**src/rtl/msp430_bus_fabric.sv**
```systemverilog
// MSP430 system-bus fabric: region decode, wait states, lane steering.
// Optional sticky vacant-access flag: define BUS_FABRIC_VACANT_FLAG_EN.
module msp430_bus_fabric #(
  parameter int unsigned          NSLV        = 4,
  parameter logic [NSLV*16-1:0]   REGION_BASE =
    {16'h4400, 16'h1C00, 16'h0200, 16'h0000},
  parameter logic [NSLV*16-1:0]   REGION_MASK =
    {16'hC000, 16'hF800, 16'hFE00, 16'hFE00},
  parameter logic [NSLV*4-1:0]    REGION_WAIT =
    {4'd2, 4'd1, 4'd0, 4'd0},
  parameter logic [15:0]          VACANT_DATA = 16'h3FFF
) (
  input  logic               MCLK,
  input  logic               rst,
`ifdef BUS_FABRIC_VACANT_FLAG_EN
  input  logic               VACANT_CLR,
  output logic               VACANT_FLG,
`endif
  input  logic               MREQ,
  input  logic [15:0]        MAB,
  input  logic [15:0]        MDBwrite,
  input  logic               MW,
  input  logic               BW,
  output logic [15:0]        MDBread,
  output logic               MRDY,
  output logic [NSLV-1:0]    S_SEL,
  output logic [15:0]        S_ADDR,
  output logic [15:0]        S_WDATA,
  output logic               S_WE,
  output logic [1:0]         S_BE,
  input  logic [NSLV*16-1:0] S_RDATA
);

  localparam int IW = (NSLV > 1) ? $clog2(NSLV) : 1;

  typedef enum logic [1:0] {
    IDLE,
    ACCESS,
    DONE
  } state_t;

  state_t          state;
  state_t          state_nxt;
  logic [3:0]      cnt;
  logic [3:0]      cnt_nxt;
  logic            load;
  logic            capture;

  logic            hit;
  logic [IW-1:0]   hit_idx;
  logic [3:0]      hit_wait;

  logic [IW-1:0]   idx_q;
  logic            vac_q;
  logic            mw_q;
  logic            bw_q;

  logic [15:0]     src;
  logic [15:0]     rd_val;

  // Slice 0 sits in the LSBs; base bits outside the mask are don't-care.
  // Walking downward lets the lowest matching index win.
  always_comb begin
    hit      = 1'b0;
    hit_idx  = '0;
    hit_wait = 4'd0;
    for (int i = int'(NSLV) - 1; i >= 0; i--) begin
      if ((MAB & REGION_MASK[16*i +: 16]) ==
          (REGION_BASE[16*i +: 16] & REGION_MASK[16*i +: 16])) begin
        hit      = 1'b1;
        hit_idx  = IW'(i);
        hit_wait = REGION_WAIT[4*i +: 4];
      end
    end
  end

  always_comb begin
    state_nxt = state;
    cnt_nxt   = cnt;
    load      = 1'b0;
    capture   = 1'b0;
    unique case (state)
      IDLE: begin
        if (MREQ) begin
          state_nxt = ACCESS;
          load      = 1'b1;
          cnt_nxt   = hit ? hit_wait : 4'd0;
        end
      end
      ACCESS: begin
        if (cnt == 4'd0) begin
          state_nxt = DONE;
          capture   = 1'b1;
        end else begin
          cnt_nxt = cnt - 4'd1;
        end
      end
      DONE: begin
        state_nxt = IDLE;
      end
      default: begin
        state_nxt = IDLE;
        cnt_nxt   = 4'd0;
      end
    endcase
  end

  always_ff @(posedge MCLK or posedge rst) begin
    if (rst) begin
      state <= IDLE;
      cnt   <= 4'd0;
    end else begin
      state <= state_nxt;
      cnt   <= cnt_nxt;
    end
  end

  always_ff @(posedge MCLK or posedge rst) begin
    if (rst) begin
      idx_q   <= '0;
      vac_q   <= 1'b0;
      mw_q    <= 1'b0;
      bw_q    <= 1'b0;
      S_ADDR  <= 16'h0000;
      S_WDATA <= 16'h0000;
      S_BE    <= 2'b00;
    end else if (load) begin
      idx_q   <= hit_idx;
      vac_q   <= ~hit;
      mw_q    <= MW;
      bw_q    <= BW;
      S_ADDR  <= BW ? MAB : {MAB[15:1], 1'b0};
      S_WDATA <= BW ? {MDBwrite[7:0], MDBwrite[7:0]}
                    : MDBwrite;
      S_BE    <= BW ? (MAB[0] ? 2'b10 : 2'b01) : 2'b11;
    end
  end

  always_comb begin
    src    = vac_q ? VACANT_DATA : S_RDATA[{idx_q, 4'b0000} +: 16];
    rd_val = src;
    if (bw_q) begin
      rd_val = {8'h00, S_ADDR[0] ? src[15:8] : src[7:0]};
    end
  end

  always_ff @(posedge MCLK or posedge rst) begin
    if (rst) begin
      MDBread <= 16'h0000;
    end else if (capture && !mw_q) begin
      MDBread <= rd_val;
    end
  end

  always_comb begin
    S_SEL = '0;
    if (state == ACCESS && !vac_q) begin
      S_SEL = NSLV'(1) << idx_q;
    end
  end

  assign S_WE = (state == ACCESS) && mw_q && !vac_q;
  assign MRDY = (state == DONE);

`ifdef BUS_FABRIC_VACANT_FLAG_EN
  // Set takes priority so a clear racing a new vacant hit loses.
  always_ff @(posedge MCLK or posedge rst) begin
    if (rst) begin
      VACANT_FLG <= 1'b0;
    end else if (state == DONE && vac_q) begin
      VACANT_FLG <= 1'b1;
    end else if (VACANT_CLR) begin
      VACANT_FLG <= 1'b0;
    end
  end
`endif

endmodule
```
**config.mk**
```make
export PLATFORM = ihp-sg13g2
export DESIGN_NAME = msp430_bus_fabric
export DESIGN_NICKNAME = d
export VERILOG_FILES = /design/src/rtl/msp430_bus_fabric.sv
export SDC_FILE = /design/constraint.sdc
export NUM_CORES = 1
export LEC_CHECK = 0
export BUFFER_PORTS_ARGS = -buffer_cell sg13g2_buf_2
export CAP_MARGIN = 20
export CORE_UTILIZATION = 50
export CTS_BUF_LIST = sg13g2_buf_4 sg13g2_buf_8
export CTS_CLUSTER_SIZE = 4
export DETAILED_ROUTE_END_ITERATION = 12
export PLACE_DENSITY = 0.81
export SKIP_CTS_REPAIR_TIMING = 1
export SLEW_MARGIN = 5
export SYNTH_ARGS = -nofsm -noshare
export SYNTH_HDL_FRONTEND = slang
export SYNTH_SLANG_ARGS = --single-unit
```
**constraint.sdc**
```tcl
create_clock -name MCLK -period 1.8 [get_ports MCLK]
set_input_delay 0.09 -clock MCLK [delete_from_list [all_inputs] [get_ports MCLK]]
set_output_delay 0.09 -clock MCLK [all_outputs]
set_load 0.005 [all_outputs]
```
==> results of run 1 <==
-- flip-flops by register name, summed over array words and instances (netlist names) --
signal   count
MDBread     16
S_ADDR      16
S_BE         2
S_WDATA     16
bw_q         1
cnt          4
idx_q        2
mw_q         1
state        2
vac_q        1
-- cell usage in the layout (no fill, tap or decap), types with 2 or more instances in the layout --
cell and n:
a21oi_1 26, dlygate4sd3_1 27, buf_8 16, nand3_1 2, mux4_1 16, buf_2 159, a21o_1 3, a22oi_1 2
o21ai_1 16, nand2b_1 3, nor3_1 6, nor2_1 29, nor2b_2 2, or2_1 2, and3_1 3, dfrbpq_1 61
nor2b_1 13, nor4_1 2, mux2_1 34, or3_1 2, and2_1 5, buf_1 23, inv_1 13, nand2_1 11
-- cell families after synthesis --
logic type | synth area share (%)
AO/OA/AOI/OAI | 7.81
flip-flops | 53.0
buffers and inverters | 4.63
AND/OR/NAND/NOR | 12.8
multiplexers | 21.7
-- area by class of cell --
class / count / area, µm² / share of cell area, %
inverters: 10 / 54.4 / 0.690
flip-flops and latches: 61 / 2990 / 37.9
clock inverters: 3 / 16.3 / 0.207
repair buffers: 209 / 2050 / 26.0
clock buffers: 17 / 392 / 4.97
multi-input cells: 180 / 2390 / 30.3
-- routing by layer --
layer	routed length, µm	vias up
Metal1	-	1441
Metal2	8210	1249
Metal3	5470	58
Metal4	363	0
Metal5	0	-
-- worst min-delay path by stage --
stage               depth (start not counted)  slack, ns    endpoint         from
floorplan                                   1       0.22  S_ADDR[10]      MAB[10]
global route                                4       0.01  S_WDATA[8]  MDBwrite[8]
CTS                                         2      -0.06   S_ADDR[6]       MAB[6]
finish                                      4       0.02  S_WDATA[8]  MDBwrite[8]
detailed placement                          2       0.28  MDBread[9]   MDBread[9]
global placement                            2       0.27  MDBread[8]   MDBread[8]
-- power by group --
group / internal (W) / switching, W
sequential: 0.00269 / 0.000257
combinational: 0.00114 / 0.000821
clock: 0.000672 / 0.000378
total: 0.00450 / 0.00146
-- worst max-delay path, cell delays in order (launching register included) --
cell      delay [ns]
dfrbpq_1        0.22
buf_1           0.30
buf_1           0.16
inv_1           0.06
nor4_1          0.20
buf_2           0.14
-- through the flow --
stage                     utilization (%)  hold WS (ns)  instance area [µm²]
final                                73.2        0.0240                 7890
after global routing                 73.2        0.0145                 7890
after CTS                            69.1       -0.0628                 7450
after floorplan                         -         0.219                 5640
after detailed placement             65.4         0.279                 7040
after global placement               65.4         0.272                 7040
==> metrics.md, run 1 <==
| Metric | Value |
|---|---|
| Status | finished with violations |
| Failing checks | max-fanout violations |
| Cts bufs inserted | 17 |
| Max-fanout violation count | 1 |
| Metal2 usage | 25.9% |
| Ant. Diodes | 0 |
| DP Worst Slack | 0.461 ns |
| Routing usage on Metal4 | 0.117% |
| Post-route ant nets | 0 |
| Ys Warns | 1 |
| Clock root cell | buf_4 |
| WP data arrival | 1.41 ns |
| Static Leak | 250 nW |
| Cell Rows | 27 |
| Fin worst setup slack | 0.302 ns |
| Initial antenna violation count | 0 |
| Seq/Total Area, Yosys | 53.0% |
| Top_reg_cell synth | dfrbpq_1 |
| Most used routing layer | Metal2 |
| Total Power | 0.00596 W |
| Layout cell share with drive strength beyond 1 | 37.3% |
| Post-synth top cells | dfrbpq_1 (61), mux2_1 (34), nor2_1 (29), a21oi_1 (26) |
| Max-cap violations | 0 |
| DP HPWL | 11.2 mm |
| Clock transition at the registers of the reported paths | 0.03 ns |
| H-tree Lvls | 4 |
| Tap cells | 0 |
| Slew Limit Fails | 0 |
| Final worst-path cycle share | 83.2% |
| CTS tree | done |
| R2r worst-path depth | 4 |
| Worst-Skew Late Latency | 0.32 ns |
| Drt drc | 0 |
| Area Overhead vs Synth | 39.9% |
| Die Height | 141 µm |
| CTS Sinks | 61 |
| Crit end category | output pin |
| WL final | 14.0 mm |
| First-pass GRT wire length | 20.0 mm |
| Input/output buffers | 156 |
| Initial core utilization | 52.3% |
| Non-filler cells in the finished layout | 480 |
| Synth top area share | 53.0% |
| DR vias/cell | 5.73 |
| Critical Path Fanout Max | 8 |
| Area leader, netlist | dfrbpq_1 |
| Worst r2r dst | MDBread[11] |
| #FFs+latches synth | 61 |
| Max Freq | 668 MHz |
| Routed len/inst | 29.3 µm |
| Slew margin rel. | 82.6% |
| Number of placed instances, taps included | 433 |
| Crit path time final | 1.50 ns |
| Setup crit start | idx_q[0] |
| Peak supply drop | 9400 µV |
| Fill count | 455 |
| Number of distinct library cells after synthesis | 27 |
| Largest net degree at the start of global routing | 17 |
| Metal3 Resource Use GR | 12.7% |
| Final net count | 580 |
| Vias | 2748 |
| Synth area leaders | dfrbpq_1 (53%), mux2_1 (11%), mux4_1 (11%), a21oi_1 (4.2%), nor2_1 (3.7%) |
| Gr ovfl total | 0 |
| Core ar. | 10800 µm² |
| Final setup viols | 0 |
| Drt first pass iters | 4 |
| Post-Syn Area | 5640 µm² |
| R2R setup slack | 0.45 ns |
| Slew @ Worst Pin | 0.437 ns |
| Setup crit start kind | register |
| Post-synth net total | 371 |
| Critical setup path kind | reg -> out |
| Most frequent cell after synthesis | dfrbpq_1 |
| R2r startpoint | state[0] |
| Number of global-route vias before repair | 2727 |
| Fin. Hold Viols | 0 |
| Clock Tree Buf Depth | 2 |
| Io pins | 157 |
| Synth Instances | 270 |
| Die ar. | 19900 µm² |
| CP required | 1.71 ns |
| Clk_skew | 0.00212 ns |
| Cell Pwr Density | 755 nW/µm² |
| Die Wd | 141 µm |
| RSZ-0062 raised after global routing | false |
| Avg Synthesized Cell Area | 20.9 µm² |
| GRT Total Usage | 9.29% |
| Critical Path End | S_SEL[1] |
| Initial DRC Count | 146 |
| Sum of negative setup slack | 0 ns |
| GPL Wtd Cong | 0.512 |
| Hold Crit Class | in -> reg |
Power figures use the tool's default switching activity.
==> inputs of run 2 (changes only) <==
--- a/config.mk
+++ b/config.mk
@@ -7,11 +7,11 @@
 export LEC_CHECK = 0
 export BUFFER_PORTS_ARGS = -buffer_cell sg13g2_buf_2
 export CAP_MARGIN = 20
-export CORE_UTILIZATION = 50
+export CORE_UTILIZATION = 45
 export CTS_BUF_LIST = sg13g2_buf_4 sg13g2_buf_8
 export CTS_CLUSTER_SIZE = 4
 export DETAILED_ROUTE_END_ITERATION = 12
-export PLACE_DENSITY = 0.81
+export PLACE_DENSITY = 0.77
 export SKIP_CTS_REPAIR_TIMING = 1
 export SLEW_MARGIN = 5
 export SYNTH_ARGS = -nofsm -noshare
==> constraint.sdc (replaced) <==
create_clock -name MCLK -period 1.2 [get_ports MCLK]
set_input_delay 0.06 -clock MCLK [delete_from_list [all_inputs] [get_ports MCLK]]
set_output_delay 0.06 -clock MCLK [all_outputs]
set_load 0.005 [all_outputs]
==> run 2 against run 1 <==
Against the previous run:
- the flow finishes with violations (negative hold slack, max-fanout violations)
- die area increased by 8.3%
- non-clock buffer count up 22
- sequential share of layout area down 1.4 points
- combinational power grew 61%
- routed wire length grew 6.7%
- clock-buffer cell count unchanged
- register-to-register slack worse by 0.35 ns
- via count up 4.2%
- clock skew barely moved
- hold slack got worse by 0.025 ns
- utilization down 6.0 points
- critical endpoint is now S_SEL[2]
==> metrics.md, run 2 (same netlist as run 1, synthesis figures left out) <==
| Metric | Value |
|---|---|
| DP Worst Slack | 0.104 ns (-0.357 ns) |
| Number of placed instances, taps included | 446 (+3.0%) |
| Slew margin rel. | 90.6% (+8.0 points) |
| Initial core utilization | 46.2% (-6.1 points) |
| R2r worst-path depth | 6 (+2) |
| Hold path start | BW |
| Cell Rows | 29 (+7.4%) |
| Post-route ant nets | 0 (unchanged) |
| Critical Path Fanout Max | 7 (-1) |
| Initial antenna violation count | 0 (unchanged) |
| Final net count | 602 (+3.8%) |
| GPL Wtd Cong | 0.559 (+9.3%) |
| Worst hold slack | -0.000630 ns (-0.0246 ns) |
| Drt first pass iters | 4 (unchanged) |
| Failing checks | negative hold slack, max-fanout violations |
| Ant. Diodes | 0 (unchanged) |
| Hold Crit Class | in -> reg |
| Hold EP | S_BE[0] |
| DR vias/cell | 5.70 (-0.38%) |
| Worst Hold Depth | 3 (-1) |
| Metal3 wire len | 6.73 mm (+23%) |
| Area Overhead vs Synth | 45.5% |
| RSZ-0062 raised after global routing | true |
| CTS Sinks | 61 (unchanged) |
| CP required | 1.14 ns (-0.57 ns) |
| Routed len/inst | 29.9 µm (+2.0%) |
| CP cell instances | nand2b_2, nor2_1, nand2_1, nor2_1, buf_2 |
| Max-fanout violation count | 1 (unchanged) |
| Input/output buffers | 156 (unchanged) |
| Largest registers | MDBread (16), S_ADDR (16), S_WDATA (16) |
| Drt drc | 0 (unchanged) |
| NetSw | 0.00228 W (+56%) |
| Cell Pwr Density | 1120 nW/µm² (+48%) |
| Initial DRC Count | 123 (-16%) |
| Slew Limit Fails | 0 (unchanged) |
| Die Wd | 147 µm (+4.1%) |
| Final core occ | 67.3% (-6.0 points) |
| Clock transition at the registers of the reported paths | 0.03 ns (about the same) |
| H-tree Lvls | 4 (unchanged) |
| R2R setup slack | 0.1 ns (-0.35 ns) |
| Gr ovfl total | 0 (unchanged) |
| Io pins | 157 (unchanged) |
| Clock share of power | 17.2% (-0.4 points) |
| Final worst-path cycle share | 92.0% |
| Setup crit start kind | register |
| CP most frequent cell | nor2_1 |
| Crit path time final | 1.10 ns |
| Tap cells | 0 (unchanged) |
| GRT Total Usage | 8.62% (-0.68 points) |
| Non-filler cells in the finished layout | 502 (+4.6%) |
| Fin. Hold Viols | 1 (+1) |
| Critical setup path kind | reg -> out |
| Final setup viols | 0 (unchanged) |
| R2r startpoint | state[0] |
| Max-cap violations | 0 (unchanged) |
| Status | finished with violations |
| Cts bufs inserted | 17 (unchanged) |
| WP data arrival | 1.04 ns (-0.37 ns) |
| WL Metal2 | 8.02 mm (-2.3%) |
| Crit end category | output pin |
| Core ar. | 12200 µm² (+13%) |
| Metal4 WL | 229 µm (-37%) |
| Critical-path top delay cell | dfrbpq_2 |
| Internal | 0.00689 W (+53%) |
| Comb power frac | 34.4% (+1.4 points) |
| Vias | 2863 (+4.2%) |
| DR top layer | Metal4 |
| Fin worst setup slack | 0.0959 ns (-0.207 ns) |
| Static Leak | 326 nW (+30%) |
| Clk_skew | 0.00248 ns (+0.000364 ns) |
| Clock root cell | buf_4 |
| Number of global-route vias before repair | 2916 (+6.9%) |
| Sw frac | 24.8% (+0.38 points) |
| First-pass GRT wire length | 20.4 mm (+2.0%) |
| Clock Tree Buf Depth | 2 (unchanged) |
| Sum of negative setup slack | 0 ns (unchanged) |
| CP top delay family | simple AND/OR/NAND/NOR gates |
| Slew @ Worst Pin | 0.236 ns (-0.201 ns) |
| Die Height | 147 µm (+4.1%) |
| Max Freq | 906 MHz |
| WL final | 15.0 mm (+6.7%) |
| Worst-Skew Late Latency | 0.33 ns (about the same) |
| DP HPWL | 11.4 mm (+1.8%) |
| Layout cell share with drive strength beyond 1 | 38.0% (+0.76 points) |
| Sequential Power Share | 48.3% (-1.1 points) |
| Worst r2r dst | MDBread[12] |
| CTS tree | done |
| Largest net degree at the start of global routing | 17 (unchanged) |
| Peak supply drop | 26600 µV (+180%) |
| Delay of the slowest critical-path stage | 0.22 ns (-0.08 ns) |
| Die ar. | 21600 µm² (+8.3%) |
| Buf/Inv on CP | 1 (-3) |
| Commonest non-fill, non-tap cell in the layout | buf_2 |
| Most frequent cells in the layout | buf_2 (161), dfrbpq_1 (58), dlygate4sd3_1 (35) |
run 2: worst min-delay path, stage by stage:
cell     delay (ns)
buf_2          0.08
and3_1         0.09
a21oi_1        0.04
run 2: final cells by class:
cell class | instances | area (µm²)
inverters | 10 | 56.2
clock inverters | 3 | 16.3
clock buffers | 17 | 392
multi-input cells | 180 | 2400
flip-flops and latches | 61 | 2990
fillers | 557 | 4000
repair buffers | 231 | 2350
run 2: how the worst max path moves through the flow:
stage	from	endpoint	depth (start not counted)
2_1_floorplan	state[0]	MDBread[14]	6
3_3_place_gp	state[0]	MDBread[11]	4
4_1_cts	state[1]	S_SEL[3]	5
6_report	state[1]	S_SEL[2]	5
5_1_grt	state[1]	S_SEL[2]	5
3_5_place_dp	state[0]	MDBread[14]	4
run 2: power by group through the flow:
| stage | sequential (W) | clock (W) | combinational, W |
|---|---|---|---|
| floorplan | 0.00435 | 0 | 0.00187 |
| global placement | 0.00442 | 0 | 0.00295 |
| detailed placement | 0.00442 | 0 | 0.00306 |
| CTS | 0.00442 | 0.00160 | 0.00306 |
| global route | 0.00453 | 0.00169 | 0.00341 |
| finish | 0.00443 | 0.00158 | 0.00316 |
run 2: per-stage QoR:
step                      total power [W]  area [µm²]
after detailed placement          0.00749        7210
after global placement            0.00738        7210
final                             0.00917        8210
after CTS                         0.00908        7620
after floorplan                   0.00622        5640
after global routing              0.00963        8210
run 2: routing by layer:
| layer | track usage [%] | vias up |
|---|---|---|
| Metal5 | 0 | - |
| Metal4 | 0 | 0 |
| Metal3 | 14.8 | 37 |
| Metal2 | 20.3 | 1339 |
| Metal1 | - | 1487 |
==> inputs of run 3 (changes only) <==
--- a/config.mk
+++ b/config.mk
@@ -7,12 +7,12 @@
 export LEC_CHECK = 0
 export BUFFER_PORTS_ARGS = -buffer_cell sg13g2_buf_2
 export CAP_MARGIN = 20
+export CORE_ASPECT_RATIO = 2
 export CORE_UTILIZATION = 45
 export CTS_BUF_LIST = sg13g2_buf_4 sg13g2_buf_8
 export CTS_CLUSTER_SIZE = 4
 export DETAILED_ROUTE_END_ITERATION = 12
 export PLACE_DENSITY = 0.77
-export SKIP_CTS_REPAIR_TIMING = 1
 export SLEW_MARGIN = 5
 export SYNTH_ARGS = -nofsm -noshare
 export SYNTH_HDL_FRONTEND = slang
==> run 3 against run 2 <==
Against the previous run:
- the flow finishes with violations (max-fanout violations)
- die area rose by 2.2%
- cell area fell by 7.8%
- combinational power fell by 5%
- sequential share of layout area rose by 3.0 points
- clock-buffer cell count did not move
- clock power barely moved
==> metrics.md, run 3 (same netlist as run 1, synthesis figures left out) <==
| Metric | Value |
|---|---|
| Status | finished with violations |
| Failing checks | max-fanout violations |
| Initial antenna violation count | 0 (unchanged) |
| First-pass GRT wire length | 20.4 mm (+0.25%) |
| Ant. Diodes | 0 (unchanged) |
| Slew margin rel. | 90.6% (about the same) |
| Number of global-route vias before repair | 2765 (-5.2%) |
| Clock transition at the registers of the reported paths | 0.03 ns (about the same) |
| Commonest non-fill, non-tap cell in the layout | buf_2 |
| Layout cell share with drive strength beyond 1 | 40.1% (+2.0 points) |
| CP cell instances | buf_2, buf_1, mux4_1, a21oi_1, a22oi_1 |
| Largest net degree at the start of global routing | 17 (unchanged) |
| RSZ-0062 raised after global routing | false |
| Fin. Hold Viols | 0 (-1) |
| Initial DRC Count | 144 (+17%) |
| Largest registers | MDBread (16), S_ADDR (16), S_WDATA (16) |
| Comb power frac | 33.5% (-0.9 points) |
| Sequential Power Share | 48.9% (+0.6 points) |
| Sum of negative setup slack | 0 ns (unchanged) |
| WP data arrival | 1.22 ns (+0.18 ns) |
| Cell Rows | 41 (+41%) |
| Die ar. | 22100 µm² (+2.2%) |
| R2R setup slack | 0.08 ns (-0.02 ns) |
| Delay of the slowest critical-path stage | 0.29 ns (+0.07 ns) |
| Cts bufs inserted | 17 (unchanged) |
| Internal | 0.00679 W (-1.5%) |
| Clock Tree Buf Depth | 2 (unchanged) |
| Critical setup path kind | reg -> reg |
| NetSw | 0.00220 W (-3.6%) |
| Die Wd | 114 µm (-22%) |
| Hold Crit Class | in -> reg |
| Core ar. | 12200 µm² (about the same) |
| CTS Sinks | 61 (unchanged) |
| Slew @ Worst Pin | 0.237 ns (+0.000556 ns) |
| Crit path time final | 1.12 ns (+0.0151 ns) |
| Setup bufs post-CTS | 0 |
| CP required | 1.30 ns (+0.16 ns) |
| Worst-Skew Late Latency | 0.22 ns (-0.11 ns) |
| Worst hold slack | 0.0237 ns (+0.0244 ns) |
| Total Power | 0.00898 W (-2.0%) |
| Final setup viols | 0 (unchanged) |
| Fin worst setup slack | 0.0808 ns (-0.0151 ns) |
| Routed len/inst | 30.7 µm (+2.8%) |
| Cell Pwr Density | 1190 nW/µm² (+6.3%) |
| Sw frac | 24.4% (-0.40 points) |
| Max-fanout violation count | 1 (unchanged) |
| Vias | 2671 (-6.7%) |
| Die Height | 193 µm (+32%) |
| Most frequent cells in the layout | buf_2 (164), dfrbpq_1 (61), mux2_1 (34) |
| CTS tree | done |
| Clock root cell | buf_8 |
| GPL Wtd Cong | 0.564 (+0.77%) |
| Slew Limit Fails | 0 (unchanged) |
| H-tree Lvls | 4 (unchanged) |
| Worst Hold Depth | 2 (-1) |
| R2r worst-path depth | 5 (-1) |
| Final worst-path cycle share | 93.3% (+1.3 points) |
| Drt drc | 0 (unchanged) |
| Initial core utilization | 46.2% (about the same) |
| Max Freq | 893 MHz (-1.3%) |
| Max-cap violations | 0 (unchanged) |
| GRT Total Usage | 8.87% (+0.25 points) |
| DR vias/cell | 5.76 (+0.93%) |
| DP Worst Slack | 0.0978 ns (-0.00604 ns) |
| Post-route ant nets | 0 (unchanged) |
| Tap cells | 0 (unchanged) |
| DP HPWL | 12.1 mm (+6.3%) |
| Crit end category | register |
| Setup crit start kind | register |
| WL final | 14.2 mm (-5.0%) |
| Critical Path Fanout Max | 7 (unchanged) |
| Io pins | 157 (unchanged) |
| Gr ovfl total | 0 (unchanged) |
| Final net count | 564 (-6.3%) |
| Drt first pass iters | 4 (unchanged) |
| Peak supply drop | 11800 µV (-56%) |
| Critical-path top delay cell | mux4_1 |
| Area Overhead vs Synth | 34.2% |
| Static Leak | 346 nW (+6.4%) |
| Final core occ | 62.0% (-5.2 points) |
| Input/output buffers | 156 (unchanged) |
| Clock share of power | 17.7% (+0.5 points) |
| Clk_skew | 0.00437 ns (+0.00189 ns) |
-- run 3: worst max-delay path, delay by kind of cell, from the launching register on --
family / cells / cell delay [ns]
flip-flops: 1 / 0.18
multiplexers: 1 / 0.29
AO/OA/AOI/OAI: 2 / 0.17
buffers and inverters: 2 / 0.36
-- run 3: power by group through the flow --
| stage | registers [W] | clock network [W] | logic [W] |
|---|---|---|---|
| floorplan | 0.00435 | 0 | 0.00187 |
| global placement | 0.00439 | 0 | 0.00293 |
| detailed placement | 0.00441 | 0 | 0.00301 |
| CTS | 0.00440 | 0.00162 | 0.00303 |
| global route | 0.00447 | 0.00168 | 0.00326 |
| finish | 0.00439 | 0.00159 | 0.00301 |
-- run 3: path summary, 6_finish.rpt --
check	start	end
worst max register to register	idx_q[1]	MDBread[0]
worst max-delay path	idx_q[1]	MDBread[0]
worst min register to register	MDBread[13]	MDBread[13]
max in group asynchronous	rst	vac_q
worst min-delay path	MAB[4]	S_ADDR[4]
min in group asynchronous	rst	MDBread[5]
-- run 3: area by class of cell --
cell class                 count  area [µm²]
clock buffer                  17         401
clock inverter                 3        16.3
timing repair buffer         193        1710
multi-input combinational    180        2390
sequential                    61        2990
inverter                      10        56.2
fill                         625        4630
-- run 3: through the flow --
| step | area [µm²] | std cells |
|---|---|---|
| 2_1_floorplan | 5640 | 270 |
| 3_3_place_gp | 7150 | 444 |
| 3_5_place_dp | 7150 | 444 |
| 4_1_cts | 7570 | 464 |
| 5_1_grt | 7570 | 464 |
| 6_report | 7570 | 464 |
-- run 3: metal layers --
| metal | global-route usage [%] | vias to the layer above | share of wire (%) | wire length, µm |
|---|---|---|---|---|
| Metal5 | 0 | - | 0 | 0 |
| Metal4 | 0 | 0 | 2.4 | 341 |
| Metal3 | 11.5 | 47 | 36 | 5170 |
| Metal2 | 25.4 | 1217 | 61 | 8730 |
| Metal1 | - | 1407 | - | - |
-- run 3: repair_timing --
item | CTS | global route
endpoints found under the hold margin | 0 | 0
hold buffers | 0 | 0
resized for setup | 0 | 1
endpoints found under the setup margin | 0 | 1
